==> config.mk <==
export PLATFORM = asap7
export DESIGN_NAME = dual_core_mem_arbiter
export DESIGN_NICKNAME = d
export VERILOG_FILES = /design/src/rtl/cpu_types_pkg.sv /design/src/rtl/reservation_unit.sv /design/src/rtl/dual_core_mem_arbiter.sv
export SDC_FILE = /design/constraint.sdc
export NUM_CORES = 1
export LEC_CHECK = 0
export CORE_MARGIN = 3
export CORE_UTILIZATION = 35
export CORNER = TC
export DETAILED_ROUTE_END_ITERATION = 10
export DONT_BUFFER_PORTS = 1
export GPL_ROUTABILITY_DRIVEN = 0
export GPL_TIMING_DRIVEN = 0
export PLACE_DENSITY_LB_ADDON = 0.25
export SYNTH_ARGS = -nofsm -noshare
export SYNTH_HDL_FRONTEND = slang
export SYNTH_SLANG_ARGS = --single-unit
==> constraint.sdc <==
# times in ps, capacitances in fF
create_clock -name CLK -period 1685 [get_ports CLK]
set_input_delay 337 -clock CLK [delete_from_list [all_inputs] [get_ports CLK]]
set_output_delay 337 -clock CLK [all_outputs]
set_load 3 [all_outputs]
==> src/rtl/cpu_types_pkg.sv <==
// rtl/cpu_types_pkg.sv - shared types for the dual-core data-memory arbiter
package cpu_types_pkg;

    localparam int NCORES      = 2;
    localparam int RESV_ADDR_W = 30;

    typedef logic [RESV_ADDR_W-1:0] resv_addr_t;

    typedef enum logic [1:0] {
        IDLE,
        ACCESS,
        DONE
    } arb_state_t;

endpackage

==> src/rtl/reservation_unit.sv <==
// rtl/reservation_unit.sv - one LR/SC reservation slot (word address + valid)
module reservation_unit
    import cpu_types_pkg::*;
(
    input  logic       CLK,
    input  logic       RST,
    input  logic       set,
    input  logic       clear_own,
    input  logic       snoop_wen,
    input  resv_addr_t snoop_addr,
    input  resv_addr_t check_addr,
    output logic       match,
    output logic       valid
);

    resv_addr_t addr_q;

    // LR sets, own SC clears, and any committed write to the reserved word kills it
    always_ff @(posedge CLK or posedge RST) begin
        if (RST) begin
            valid  <= 1'b0;
            addr_q <= '0;
        end else if (set) begin
            valid  <= 1'b1;
            addr_q <= snoop_addr;
        end else if (clear_own) begin
            valid  <= 1'b0;
        end else if (snoop_wen && (addr_q == snoop_addr)) begin
            valid  <= 1'b0;
        end
    end

    assign match = valid && (addr_q == check_addr);

endmodule

==> src/rtl/dual_core_mem_arbiter.sv <==
// rtl/dual_core_mem_arbiter.sv - round-robin data-memory arbiter with LR/SC reservations (optional perf counters: DUAL_CORE_ARB_PERF_EN)
module dual_core_mem_arbiter
    import cpu_types_pkg::*;
(
    input  logic                    CLK,
    input  logic                    RST,
    input  logic [NCORES-1:0]       creq_ren,
    input  logic [NCORES-1:0]       creq_wen,
    input  logic [NCORES-1:0]       creq_lr,
    input  logic [NCORES-1:0]       creq_sc,
    input  logic [NCORES-1:0][31:0] creq_addr,
    input  logic [NCORES-1:0][31:0] creq_store,
    output logic [NCORES-1:0]       cresp_ready,
    output logic [NCORES-1:0][31:0] cresp_load,
`ifdef DUAL_CORE_ARB_PERF_EN
    output logic [NCORES-1:0][31:0] perf_grants,
    output logic [NCORES-1:0][31:0] perf_wait,
`endif
    output logic                    mem_ren,
    output logic                    mem_wen,
    output logic [31:0]             mem_addr,
    output logic [31:0]             mem_store,
    input  logic [31:0]             mem_load,
    input  logic                    mem_ready
);

    arb_state_t              state, state_nxt;
    logic                    grant;
    logic                    last_grant;
    logic                    fail_q;
    logic [NCORES-1:0]       req;
    logic [NCORES-1:0]       match;
    logic [NCORES-1:0]       resv_valid;
    logic [NCORES-1:0][31:0] load_q;
    logic                    pick;
    logic                    pick_sc_fail;
    logic                    in_done;
    logic                    done_set;
    logic                    done_clear_own;
    logic                    done_snoop;
    resv_addr_t              done_word;

    assign req  = creq_ren | creq_wen;
    // On a tie the core that did not win last time gets the port
    assign pick = (req == 2'b11) ? ~last_grant : req[1];
    // SC without a live matching reservation is resolved without touching RAM
    assign pick_sc_fail = creq_wen[pick] & creq_sc[pick] & ~match[pick];

    // State register; async reset drops the strobes mid-access
    always_ff @(posedge CLK or posedge RST) begin
        if (RST) state <= IDLE;
        else     state <= state_nxt;
    end

    // Next state, RAM strobes and completion pulse
    always_comb begin
        state_nxt   = state;
        mem_ren     = 1'b0;
        mem_wen     = 1'b0;
        mem_addr    = '0;
        mem_store   = '0;
        cresp_ready = '0;
        case (state)
            IDLE: begin
                if (|req) state_nxt = pick_sc_fail ? DONE : ACCESS;
            end
            ACCESS: begin
                mem_ren   = creq_ren[grant];
                mem_wen   = creq_wen[grant];
                mem_addr  = creq_addr[grant];
                mem_store = creq_store[grant];
                if (mem_ready) state_nxt = DONE;
            end
            DONE: begin
                cresp_ready[grant] = 1'b1;
                state_nxt          = IDLE;
            end
            default: state_nxt = IDLE;
        endcase
    end

    // Grant bookkeeping and per-core response data
    always_ff @(posedge CLK or posedge RST) begin
        if (RST) begin
            grant      <= 1'b0;
            last_grant <= 1'b1;
            fail_q     <= 1'b0;
            load_q     <= '0;
        end else if (state == IDLE) begin
            if (|req) begin
                grant      <= pick;
                last_grant <= pick;
                fail_q     <= pick_sc_fail;
                if (pick_sc_fail) load_q[pick] <= 32'd1;
            end
        end else if (state == ACCESS) begin
            if (mem_ready) load_q[grant] <= creq_ren[grant] ? mem_load : 32'd0;
        end
    end

    assign cresp_load = load_q;

    // Reservation updates land on the DONE cycle; the request is still held then
    assign in_done        = (state == DONE);
    assign done_word      = creq_addr[grant][31:2];
    assign done_set       = in_done & creq_ren[grant] & creq_lr[grant];
    assign done_clear_own = in_done & creq_wen[grant] & creq_sc[grant];
    assign done_snoop     = in_done & creq_wen[grant] & ~fail_q;

    for (genvar i = 0; i < NCORES; i++) begin : g_resv
        reservation_unit u_resv (
            .CLK        (CLK),
            .RST        (RST),
            .set        (done_set && (grant == 1'(i))),
            .clear_own  (done_clear_own && (grant == 1'(i))),
            .snoop_wen  (done_snoop),
            .snoop_addr (done_word),
            .check_addr (creq_addr[i][31:2]),
            .match      (match[i]),
            .valid      (resv_valid[i])
        );
    end

`ifdef DUAL_CORE_ARB_PERF_EN
    // Completions per core, and cycles a core spends requesting before its pulse
    always_ff @(posedge CLK or posedge RST) begin
        if (RST) begin
            perf_grants <= '0;
            perf_wait   <= '0;
        end else begin
            for (int i = 0; i < NCORES; i++) begin
                if (cresp_ready[i])             perf_grants[i] <= perf_grants[i] + 32'd1;
                if (req[i] && !cresp_ready[i])  perf_wait[i]   <= perf_wait[i] + 32'd1;
            end
        end
    end
`endif

endmodule

==> impl_metrics.json, run 1 <==
{
  "status": "completed",
  "initial_core_util_pct": 35.82,
  "worstPathMaxFanout": 6,
  "clk_latency_ps": 86,
  "synth_warnings": 1,
  "routedWlPerCell_um": 3.620,
  "fin_crit_sh_pct": 45.86,
  "syn_area_per_cell_um2": 0.1391,
  "max-cap-violations": 0,
  "dpl.cell_count": 1182,
  "synth_cells": 912,
  "cts_sinks": 131,
  "fp.dieW_um": 25.04,
  "worstMarginPinSlew_ps": 101.5,
  "final_layout_size_suffix_gt1_share_pct": 33.64,
  "wl_m3_um": 1772,
  "port_buffers": 0,
  "drv_slew": 0,
  "fp-row-count": 69,
  "tritoncts": "done",
  "ys_seq_area_share_pct": 39.15,
  "slew_headroom_pct": 68.28,
  "powerDensity_mw_per_mm2": 4396,
  "die_h_um": 25.04,
  "drt-total-wl_um": 4395,
  "diodes": 0,
  "hold_buffers": 0,
  "synth_area_um2": 126.8,
  "setup_viol": 0,
  "dr.pass1.iters": 4,
  "grt_pass1_wl_um": 5955,
  "ant_nets": 0,
  "coreArea_um2": 354.1,
  "synthFlopType": "DFFASRHQNx1",
  "synth-compound-area-share_pct": 19.94,
  "drc": 0,
  "hold_viol_final": 0,
  "synth_fa_ha_area_share_pct": 0,
  "clock_path_buffers": 2,
  "dp_slack_ps": 912.5,
  "rsz0062_at_grt": "false",
  "fin_area_um2": 143.9,
  "hold_slack_ps": 55.63,
  "worst_clock_skew_ps": 6.075,
  "min_period_ps": 772.8,
  "num_io_pins": 303,
  "placed_cell_area_um2": 137.5,
  "min_path_type": "flop to flop",
  "synth_seq_cells": 131,
  "max_freq_ghz": 1.294,
  "cts.root.buffer_cell": "BUFx4",
  "post_cts_resized": 0,
  "drt_iter0_markers": 158,
  "synth-simple-area-share_pct": 24.06,
  "track_usage_pct": 8.163,
  "worst_ep_required_time_ps": 1348,
  "final_common_cell": "AND2x2",
  "syn2layout_area_growth_pct": 13.45,
  "async_reset_ff_share_pct": 100.0,
  "final.setup.worst_slack_ps": 912.2,
  "grt_pass1_vias": 7979,
  "postCtsSetupBuffers": 0,
  "final_cell_mix": "AND2x2 (137), DFFASRHQNx1 (131), TIEHIx1 (131)",
  "vias": 9121,
  "final_cells": 1214,
  "crit_arrival_ps": 436,
  "startpoint_type": "primary input",
  "m4_length_um": 792,
  "viasPerCell": 7.513,
  "fin_tns_setup_ps": 0,
  "h-tree-depth": 4,
  "wl_m2_um": 1467,
  "top_layer_used": "M5",
  "synth_cell_types": 36,
  "nNetsFinal": 1234,
  "clk_pin_slew_ps": 16,
  "die_area_um2": 626.9,
  "cts-buffers-inserted": 17,
  "grt_max_degree": 58,
  "overflow": 0,
  "vdd_drop_max_v": 0.001019,
  "critical_path_class": "primary input to output port",
  "synth_comb_area_leader": "simple AND/OR/NAND/NOR gates",
  "p_leak_nw": 104.0,
  "nFillCells": 1811,
  "cp-end-kind": "output port",
  "synth-xor-area-share_pct": 10.61,
  "dp_hpwl_um": 3671
}
[power by group]
group	total [mW]	internal [mW]	leakage (nW)	switching (mW)
Sequential	0.200	0.150	22.2	0.0506
Clock	0.0938	0.0485	7.00	0.0453
Combinational	0.339	0.162	74.8	0.177
[kinds of logic (layout without fill, tap and decap cells)]
| logic type | after synthesis | after routing |
|---|---|---|
| buf+inv | 123 | 157 |
| xor+xnor | 82 | 82 |
| other cells | 1 | 131 |
| compound gates | 239 | 239 |
| flops | 131 | 131 |
| simple gates | 336 | 336 |
[synth_stat cells, types with 9 or more instances]
library cell	count	area (um^2)
AND2x2	137	11.98
DFFASRHQNx1	131	49.66
NAND2x1	126	11.02
AO21x1	82	7.173
INVx1	74	3.237
OA21x2	64	6.532
OAI21x1	64	7.465
XOR2x2	50	8.019
BUFx2	40	2.916
XNOR2x1	21	3.674
AND4x1	17	1.735
NOR2x1	15	1.312
OR4x1	14	1.429
XNOR2x2	11	1.764
OAI22x1	9	1.312
[worst paths after layout]
check	cells past startpoint	start	slack (ps)	end
min in group asynchronous	1	RST	242	g_resv[1].u_resv.addr_q[6]
worst max register to register	8	grant	1278	g_resv[0].u_resv.valid
worst min register to register	1	cresp_load[46]	56	cresp_load[46]
worst min-delay path	1	cresp_load[46]	56	cresp_load[46]
worst max-delay path	3	creq_addr[25]	912	mem_addr[25]
max in group asynchronous	2	RST	1332	last_grant
[flip-flops by register name (all words and copies together) (netlist names)]
name / count
grant: 1
cresp_load: 64
last_grant: 1
state: 2
fail_q: 1
g_resv.u_resv.valid: 2
g_resv.u_resv.addr_q: 60
[through the flow]
step | power [mW] | utilization (%)
after detailed placement | 0.5437 | 38.82
after CTS | 0.6375 | 40.64
final | 0.6327 | 40.64
after floorplan | 0.4889 | -
after global placement | 0.5422 | 38.56
after global routing | 0.6567 | 40.64
[layer usage]
layer	vias up	GRT usage [%]
M7	-	0
M6	0	0
M5	0	3.981
M4	185	6.180
M3	765	13.94
M2	5030	16.53
M1	3141	-
[worst max-delay path: stages]
cell    delay, ps
AND2x2         17
AO21x1         41
AND2x2         38
[cell type report]
cell class                 count  area [um^2]  area share [%]
tap                          138        4.024           2.796
clock buffer                  18        3.543           2.462
multi-input combinational    657        69.27           48.14
clock inverter                14        2.887           2.006
sequential                   131        49.66           34.51
tie                          131        5.730           3.982
inverter                      74        3.281           2.280
timing repair buffer           2       0.8748          0.6079
buffer                        49        4.636           3.222
(Power assumes the default switching activity.)
==> inputs of run 2 (changes only) <==
ABC_AREA = 1   (was default)
clock period = 640 ps   (was 1685 ps; I/O delays follow)
==> run 2 against run 1 <==
Against the previous run: flip-flop and latch count unchanged; die area up 24%; core utilization down 1.1 points; routed wire length up 26%; register-to-register slack worse by 1000 ps; synthesized cell count up 34%; clock power rose to 3.7 times the previous value; via count up 33%; critical endpoint is now mem_addr[18]; critical path type is now flop to output port; count of clock-buffer cells in the layout up 3; sequential share of layout area down 7.8 points.
==> impl_metrics.json, run 2 <==
{
  "synth_seq_cells": 131,
  "synthTopCellsByCount": "NOR2x1 (132), DFFASRHQNx1 (131), INVx1 (114), NAND2x1 (92), OAI21x1 (76)",
  "fin_area_um2": 186.1,
  "ys_seq_area_share_pct": 29.73,
  "final_layout_size_suffix_gt1_share_pct": 31.99,
  "grt_pass1_wl_um": 7558,
  "cts.root.buffer_cell": "BUFx8",
  "largest_reg_flops": 64,
  "overflow": 0,
  "worstPathMaxFanout": 10,
  "grt_pass1_vias": 10890,
  "clk_pin_slew_ps": 13,
  "holdCritStartpoint": "mem_ready",
  "p_seq_share_pct": 21.0,
  "syn_area_per_cell_um2": 0.1365,
  "synth_top_area_cell": "DFFASRHQNx1",
  "worst_r2r_startpoint": "g_resv[1].u_resv.addr_q[1]",
  "synth_top_area_share_pct": 29.73,
  "final.setup.worst_slack_ps": 119.6,
  "powerDensity_mw_per_mm2": 12420,
  "diodes": 0,
  "drt_iter0_markers": 144,
  "wl_m2_um": 1786,
  "combPwrFrac_pct": 64.2,
  "worst_clock_skew_ps": 15.42,
  "nNetsFinal": 1546,
  "min_period_ps": 520.4,
  "startpoint_type": "flop",
  "status": "completed",
  "hold_viol_final": 0,
  "hold_buffers": 0,
  "max-cap-violations": 0,
  "clk_latency_ps": 89,
  "slowest_delay_ps": 81,
  "synth.most_common_cell": "NOR2x1",
  "syn2layout_area_growth_pct": 11.42,
  "tritoncts": "done",
  "placed_cell_area_um2": 178.3,
  "coreArea_um2": 471.2,
  "min_path_type": "primary input to flop",
  "clock_path_buffers": 2,
  "wl_m3_um": 2293,
  "fin_crit_sh_pct": 81.31,
  "post_cts_resized": 0,
  "track_usage_pct": 8.332,
  "ant_nets": 0,
  "synth_area_um2": 167.1,
  "fp-row-count": 80,
  "hold_end": "state[0]",
  "cp-end-kind": "output port",
  "initial_core_util_pct": 35.45,
  "pwr-share-clk_pct": 14.8,
  "synth_cells": 1224,
  "worst_r2r_endpoint": "cresp_load[33]",
  "rrSetupSlack_ps": 247,
  "cts-buffers-inserted": 17,
  "cts_sinks": 131,
  "min_path_cells": 1,
  "max_freq_ghz": 1.922,
  "critical_path_class": "flop to output port",
  "dp_slack_ps": 197.6,
  "die_h_um": 27.85,
  "setup_viol": 0,
  "async_reset_ff_share_pct": 100.0,
  "worstMarginPinSlew_ps": 125.3,
  "cp_slowest_cell": "DFFASRHQNx1",
  "p_leak_nw": 130.7,
  "num_io_pins": 303,
  "final_cell_mix": "NOR2x1 (132), DFFASRHQNx1 (131), TIEHIx1 (131)",
  "fp.dieW_um": 27.85,
  "viasPerCell": 7.812,
  "dp_hpwl_um": 4457,
  "drc": 0,
  "final_common_cell": "NOR2x1",
  "synth_cell_types": 35,
  "port_buffers": 0,
  "swShare_pct": 49.14,
  "routedWlPerCell_um": 3.568,
  "die_area_um2": 775.5,
  "drv_slew": 0,
  "synth_warnings": 1,
  "synthFlopType": "DFFASRHQNx1",
  "dr.pass1.iters": 4,
  "r2r_cells": 14,
  "grt_max_degree": 53,
  "netlist_top_cells_area": "DFFASRHQNx1 (30%), NOR2x1 (6.9%), XNOR2x2 (5.6%)",
  "p_sw_mw": 1.136,
  "crit_arrival_ps": 392,
  "h-tree-depth": 4,
  "cp_cell_sequence": "INVx1 > NOR2x1 > INVx1 > BUFx2 > NOR2x1",
  "internal_power_mw": 1.175,
  "worst_ep_required_time_ps": 512,
  "drt-total-wl_um": 5524,
  "vias": 12090,
  "m4_length_um": 817,
  "rsz0062_at_grt": "false",
  "postCtsSetupBuffers": 0,
  "slew_headroom_pct": 60.84,
  "vdd_drop_max_v": 0.005502
}
## run 2: cell count changes after synthesis, sizes merged, moves of 7 or more
cell	delta
AND2	-80
NAND3	+66
AOI21	+32
XNOR2	+29
NOR2	+120
AO21	-17
OAI21	+12
AND4	-14
INV	+43
AND3	+30
OA21	+10
XOR2	+7
BUF	+40
AO32	+62
## run 2: power by group through the flow
stage,Sequential (mW),Combinational [mW],Clock [mW]
6_report,0.485,1.48,0.343
3_5_place_dp,0.490,1.49,0
5_1_grt,0.493,1.55,0.358
4_1_cts,0.485,1.49,0.347
2_1_floorplan,0.475,1.30,0
3_3_place_gp,0.491,1.48,0
## run 2: worst max-delay path by stage
stage / slack (ps) / endpoint / from / cells past startpoint
3_3_place_gp: -184 / last_grant / RST / 1
4_1_cts: 105 / mem_addr[26] / state[1] / 5
3_5_place_dp: 198 / mem_addr[26] / state[1] / 5
5_1_grt: 94 / mem_addr[18] / state[1] / 5
6_report: 120 / mem_addr[18] / state[1] / 5
2_1_floorplan: 13 / last_grant / RST / 1
## run 2: cells by family after synthesis
kind of cell / share of synthesized area, %
simple gates: 29.87
compound gates: 21.23
other cells: 0.02618
xor+xnor: 11.35
buf+inv: 7.794
flops: 29.73
## run 2: worst max-delay path: cells and delay by family (launching register included)
family        cells  cell delay [ps]
flops             1               81
buf+inv           3              139
simple gates      2               88
## run 2: layout make-up
type / count / area, um^2
Sequential cell: 131 / 49.66
Clock inverter: 11 / 1.677
Tie cell: 131 / 5.730
Fill cell: 2336 / 285.1
Inverter: 117 / 5.205
Multi-Input combinational cell: 886 / 104.3
Timing Repair Buffer: 2 / 0.8748
Clock buffer: 21 / 6.124
Buffer: 89 / 7.859
Tap cell: 160 / 4.666
## run 2: stage by stage
stage	cells	setup TNS, ps	power, mW	util (%)	hold WS, ps
3_3_place_gp	1514	-184.2	1.972	37.65	66.69
6_report	1548	0	2.311	39.50	42.50
5_1_grt	1548	0	2.399	39.50	35.20
4_1_cts	1548	0	2.325	39.50	37.29
2_1_floorplan	1354	0	1.771	-	64.64
3_5_place_dp	1516	0	1.980	37.84	67.92
## run 2: layer usage
layer / up-vias / track usage [%] / part of all wire [%]
M7: - / 0 / 0
M6: 0 / 0 / 0
M5: 4 / 5.373 / 11
M4: 260 / 5.840 / 15
M3: 826 / 14.55 / 42
M2: 6780 / 15.78 / 32
M1: 4223 / - / -
==> inputs of run 3 (changes only) <==
clock period = 470 ps   (was 640 ps; I/O delays follow)
==> run 3 against run 2 <==
Against the previous run: routed wire length is 0.67% higher; sequential share of layout area about the same; clock skew fell by 6.7 ps; combinational power is 37% higher; sequential power up 37%.
==> impl_metrics.json, run 3 (same netlist as run 2, synthesis figures left out) <==
{
  "status": "completed",
  "swShare_pct": 49.36,
  "diodes": 0,
  "worst_clock_skew_ps": 8.739,
  "initial_core_util_pct": 35.45,
  "die_area_um2": 775.5,
  "nNetsFinal": 1549,
  "rsz0062_at_grt": "false",
  "grt_pass1_wl_um": 7587,
  "pwr-share-clk_pct": 14.6,
  "p_leak_nw": 131.0,
  "drt_iter0_markers": 229,
  "clk_latency_ps": 84,
  "fin_crit_sh_pct": 93.83,
  "vias": 12220,
  "drv_slew": 0,
  "clock_path_buffers": 2,
  "wl_m2_um": 1776,
  "die_h_um": 27.85,
  "hold_slack_ps": 22.41,
  "wl_m3_um": 2352,
  "syn2layout_area_growth_pct": 11.48,
  "fp-row-count": 80,
  "drt-total-wl_um": 5561,
  "cp_cell_sequence": "INVx1 > NOR2x2 > INVx2 > BUFx3 > NOR2x1",
  "crit_arrival_ps": 347,
  "grt_pass1_vias": 10870,
  "powerDensity_mw_per_mm2": 16900,
  "fin_tns_setup_ps": 0,
  "cts.root.buffer_cell": "BUFx8",
  "final_cell_mix": "NOR2x1 (131), DFFASRHQNx1 (131), TIEHIx1 (131)",
  "h-tree-depth": 4,
  "p_sw_mw": 1.554,
  "final_cells": 1551,
  "cp_slowest_cell": "DFFASRHQNx1",
  "dp_slack_ps": 62.39,
  "startpoint_type": "flop",
  "worstMarginPinSlew_ps": 102.0,
  "max_freq_ghz": 2.268,
  "dpl.cell_count": 1517,
  "cts_sinks": 131,
  "setup_viol": 0,
  "m4_length_um": 848,
  "p_seq_share_pct": 21.0,
  "num_io_pins": 303,
  "viasPerCell": 7.878,
  "post-route-util_pct": 39.52,
  "largest_reg_flops": 64,
  "dp_hpwl_um": 4488,
  "max-cap-violations": 0,
  "tritoncts": "done",
  "dr.pass1.iters": 4,
  "track_usage_pct": 8.381,
  "ant_nets": 0,
  "min_period_ps": 441.0,
  "final_layout_size_suffix_gt1_share_pct": 32.28,
  "cts-buffers-inserted": 17,
  "slowest_delay_ps": 80,
  "combPwrFrac_pct": 64.3,
  "min_path_type": "primary input to asynchronous set/reset pin",
  "hold_viol_final": 0,
  "worst_ep_required_time_ps": 376,
  "fp.dieW_um": 27.85,
  "fin_area_um2": 186.2,
  "power_mw": 3.148,
  "vdd_drop_max_v": 0.006631,
  "placed_cell_area_um2": 178.5,
  "port_buffers": 0,
  "critical_path_class": "flop to output port",
  "overflow": 0,
  "cp-end-kind": "output port",
  "coreArea_um2": 471.2,
  "grt_max_degree": 44,
  "clk_pin_slew_ps": 14,
  "postCtsSetupBuffers": 0,
  "final.setup.worst_slack_ps": 29.00,
  "slew_headroom_pct": 68.12,
  "worstPathMaxFanout": 10,
  "routedWlPerCell_um": 3.585,
  "internal_power_mw": 1.594,
  "drc": 0
}
-- run 3: layout make-up --
type	instances	area, um^2
Buffer	89	7.873
Clock buffer	20	5.919
Clock inverter	12	1.545
Fill cell	2338	285.0
Inverter	117	5.220
Multi-Input combinational cell	886	104.4
Sequential cell	131	49.66
Tap cell	160	4.666
Tie cell	131	5.730
Timing Repair Buffer	5	1.225
-- run 3: timing repair --
action	CTS	global route
resized for setup	2	1
hold buffers	0	2
endpoints found under the setup margin	9	9
hold endpoints to repair	0	4
-- run 3: routing by layer --
layer	vias to the layer above	global-route usage, %	share of wire, %
M5	4	5.108	10
M1	4224	-	-
M2	6841	15.74	32
M6	0	0	0
M4	277	6.153	15
M7	-	0	0
M3	873	14.76	42
-- run 3: path summary, 6_finish.rpt --
kind | startpoint | end | slack, ps | cells after the start
min | RST | cresp_load[18] | 22 | 2
max in group asynchronous | RST | cresp_load[38] | 334 | 4
min reg2reg | g_resv[1].u_resv.addr_q[29] | g_resv[1].u_resv.addr_q[29] | 67 | 1
min in group CLK | mem_ready | state[0] | 26 | 2
max | state[1] | mem_addr[16] | 29 | 5
max reg2reg | g_resv[1].u_resv.addr_q[1] | cresp_load[50] | 80 | 14
-- run 3: critical path, delay by kind of cell, from the launching register on --
kind,cells,cell delay [ps]
buf+inv,3,110
flops,1,80
simple gates,2,68
-- run 3: power groups by stage --
| stage | logic (mW) | registers, mW | clock network [mW] |
|---|---|---|---|
| floorplan | 1.77 | 0.645 | 0 |
| global placement | 2.02 | 0.669 | 0 |
| detailed placement | 2.03 | 0.668 | 0 |
| CTS | 2.03 | 0.662 | 0.465 |
| global route | 2.11 | 0.672 | 0.479 |
| finish | 2.03 | 0.663 | 0.460 |
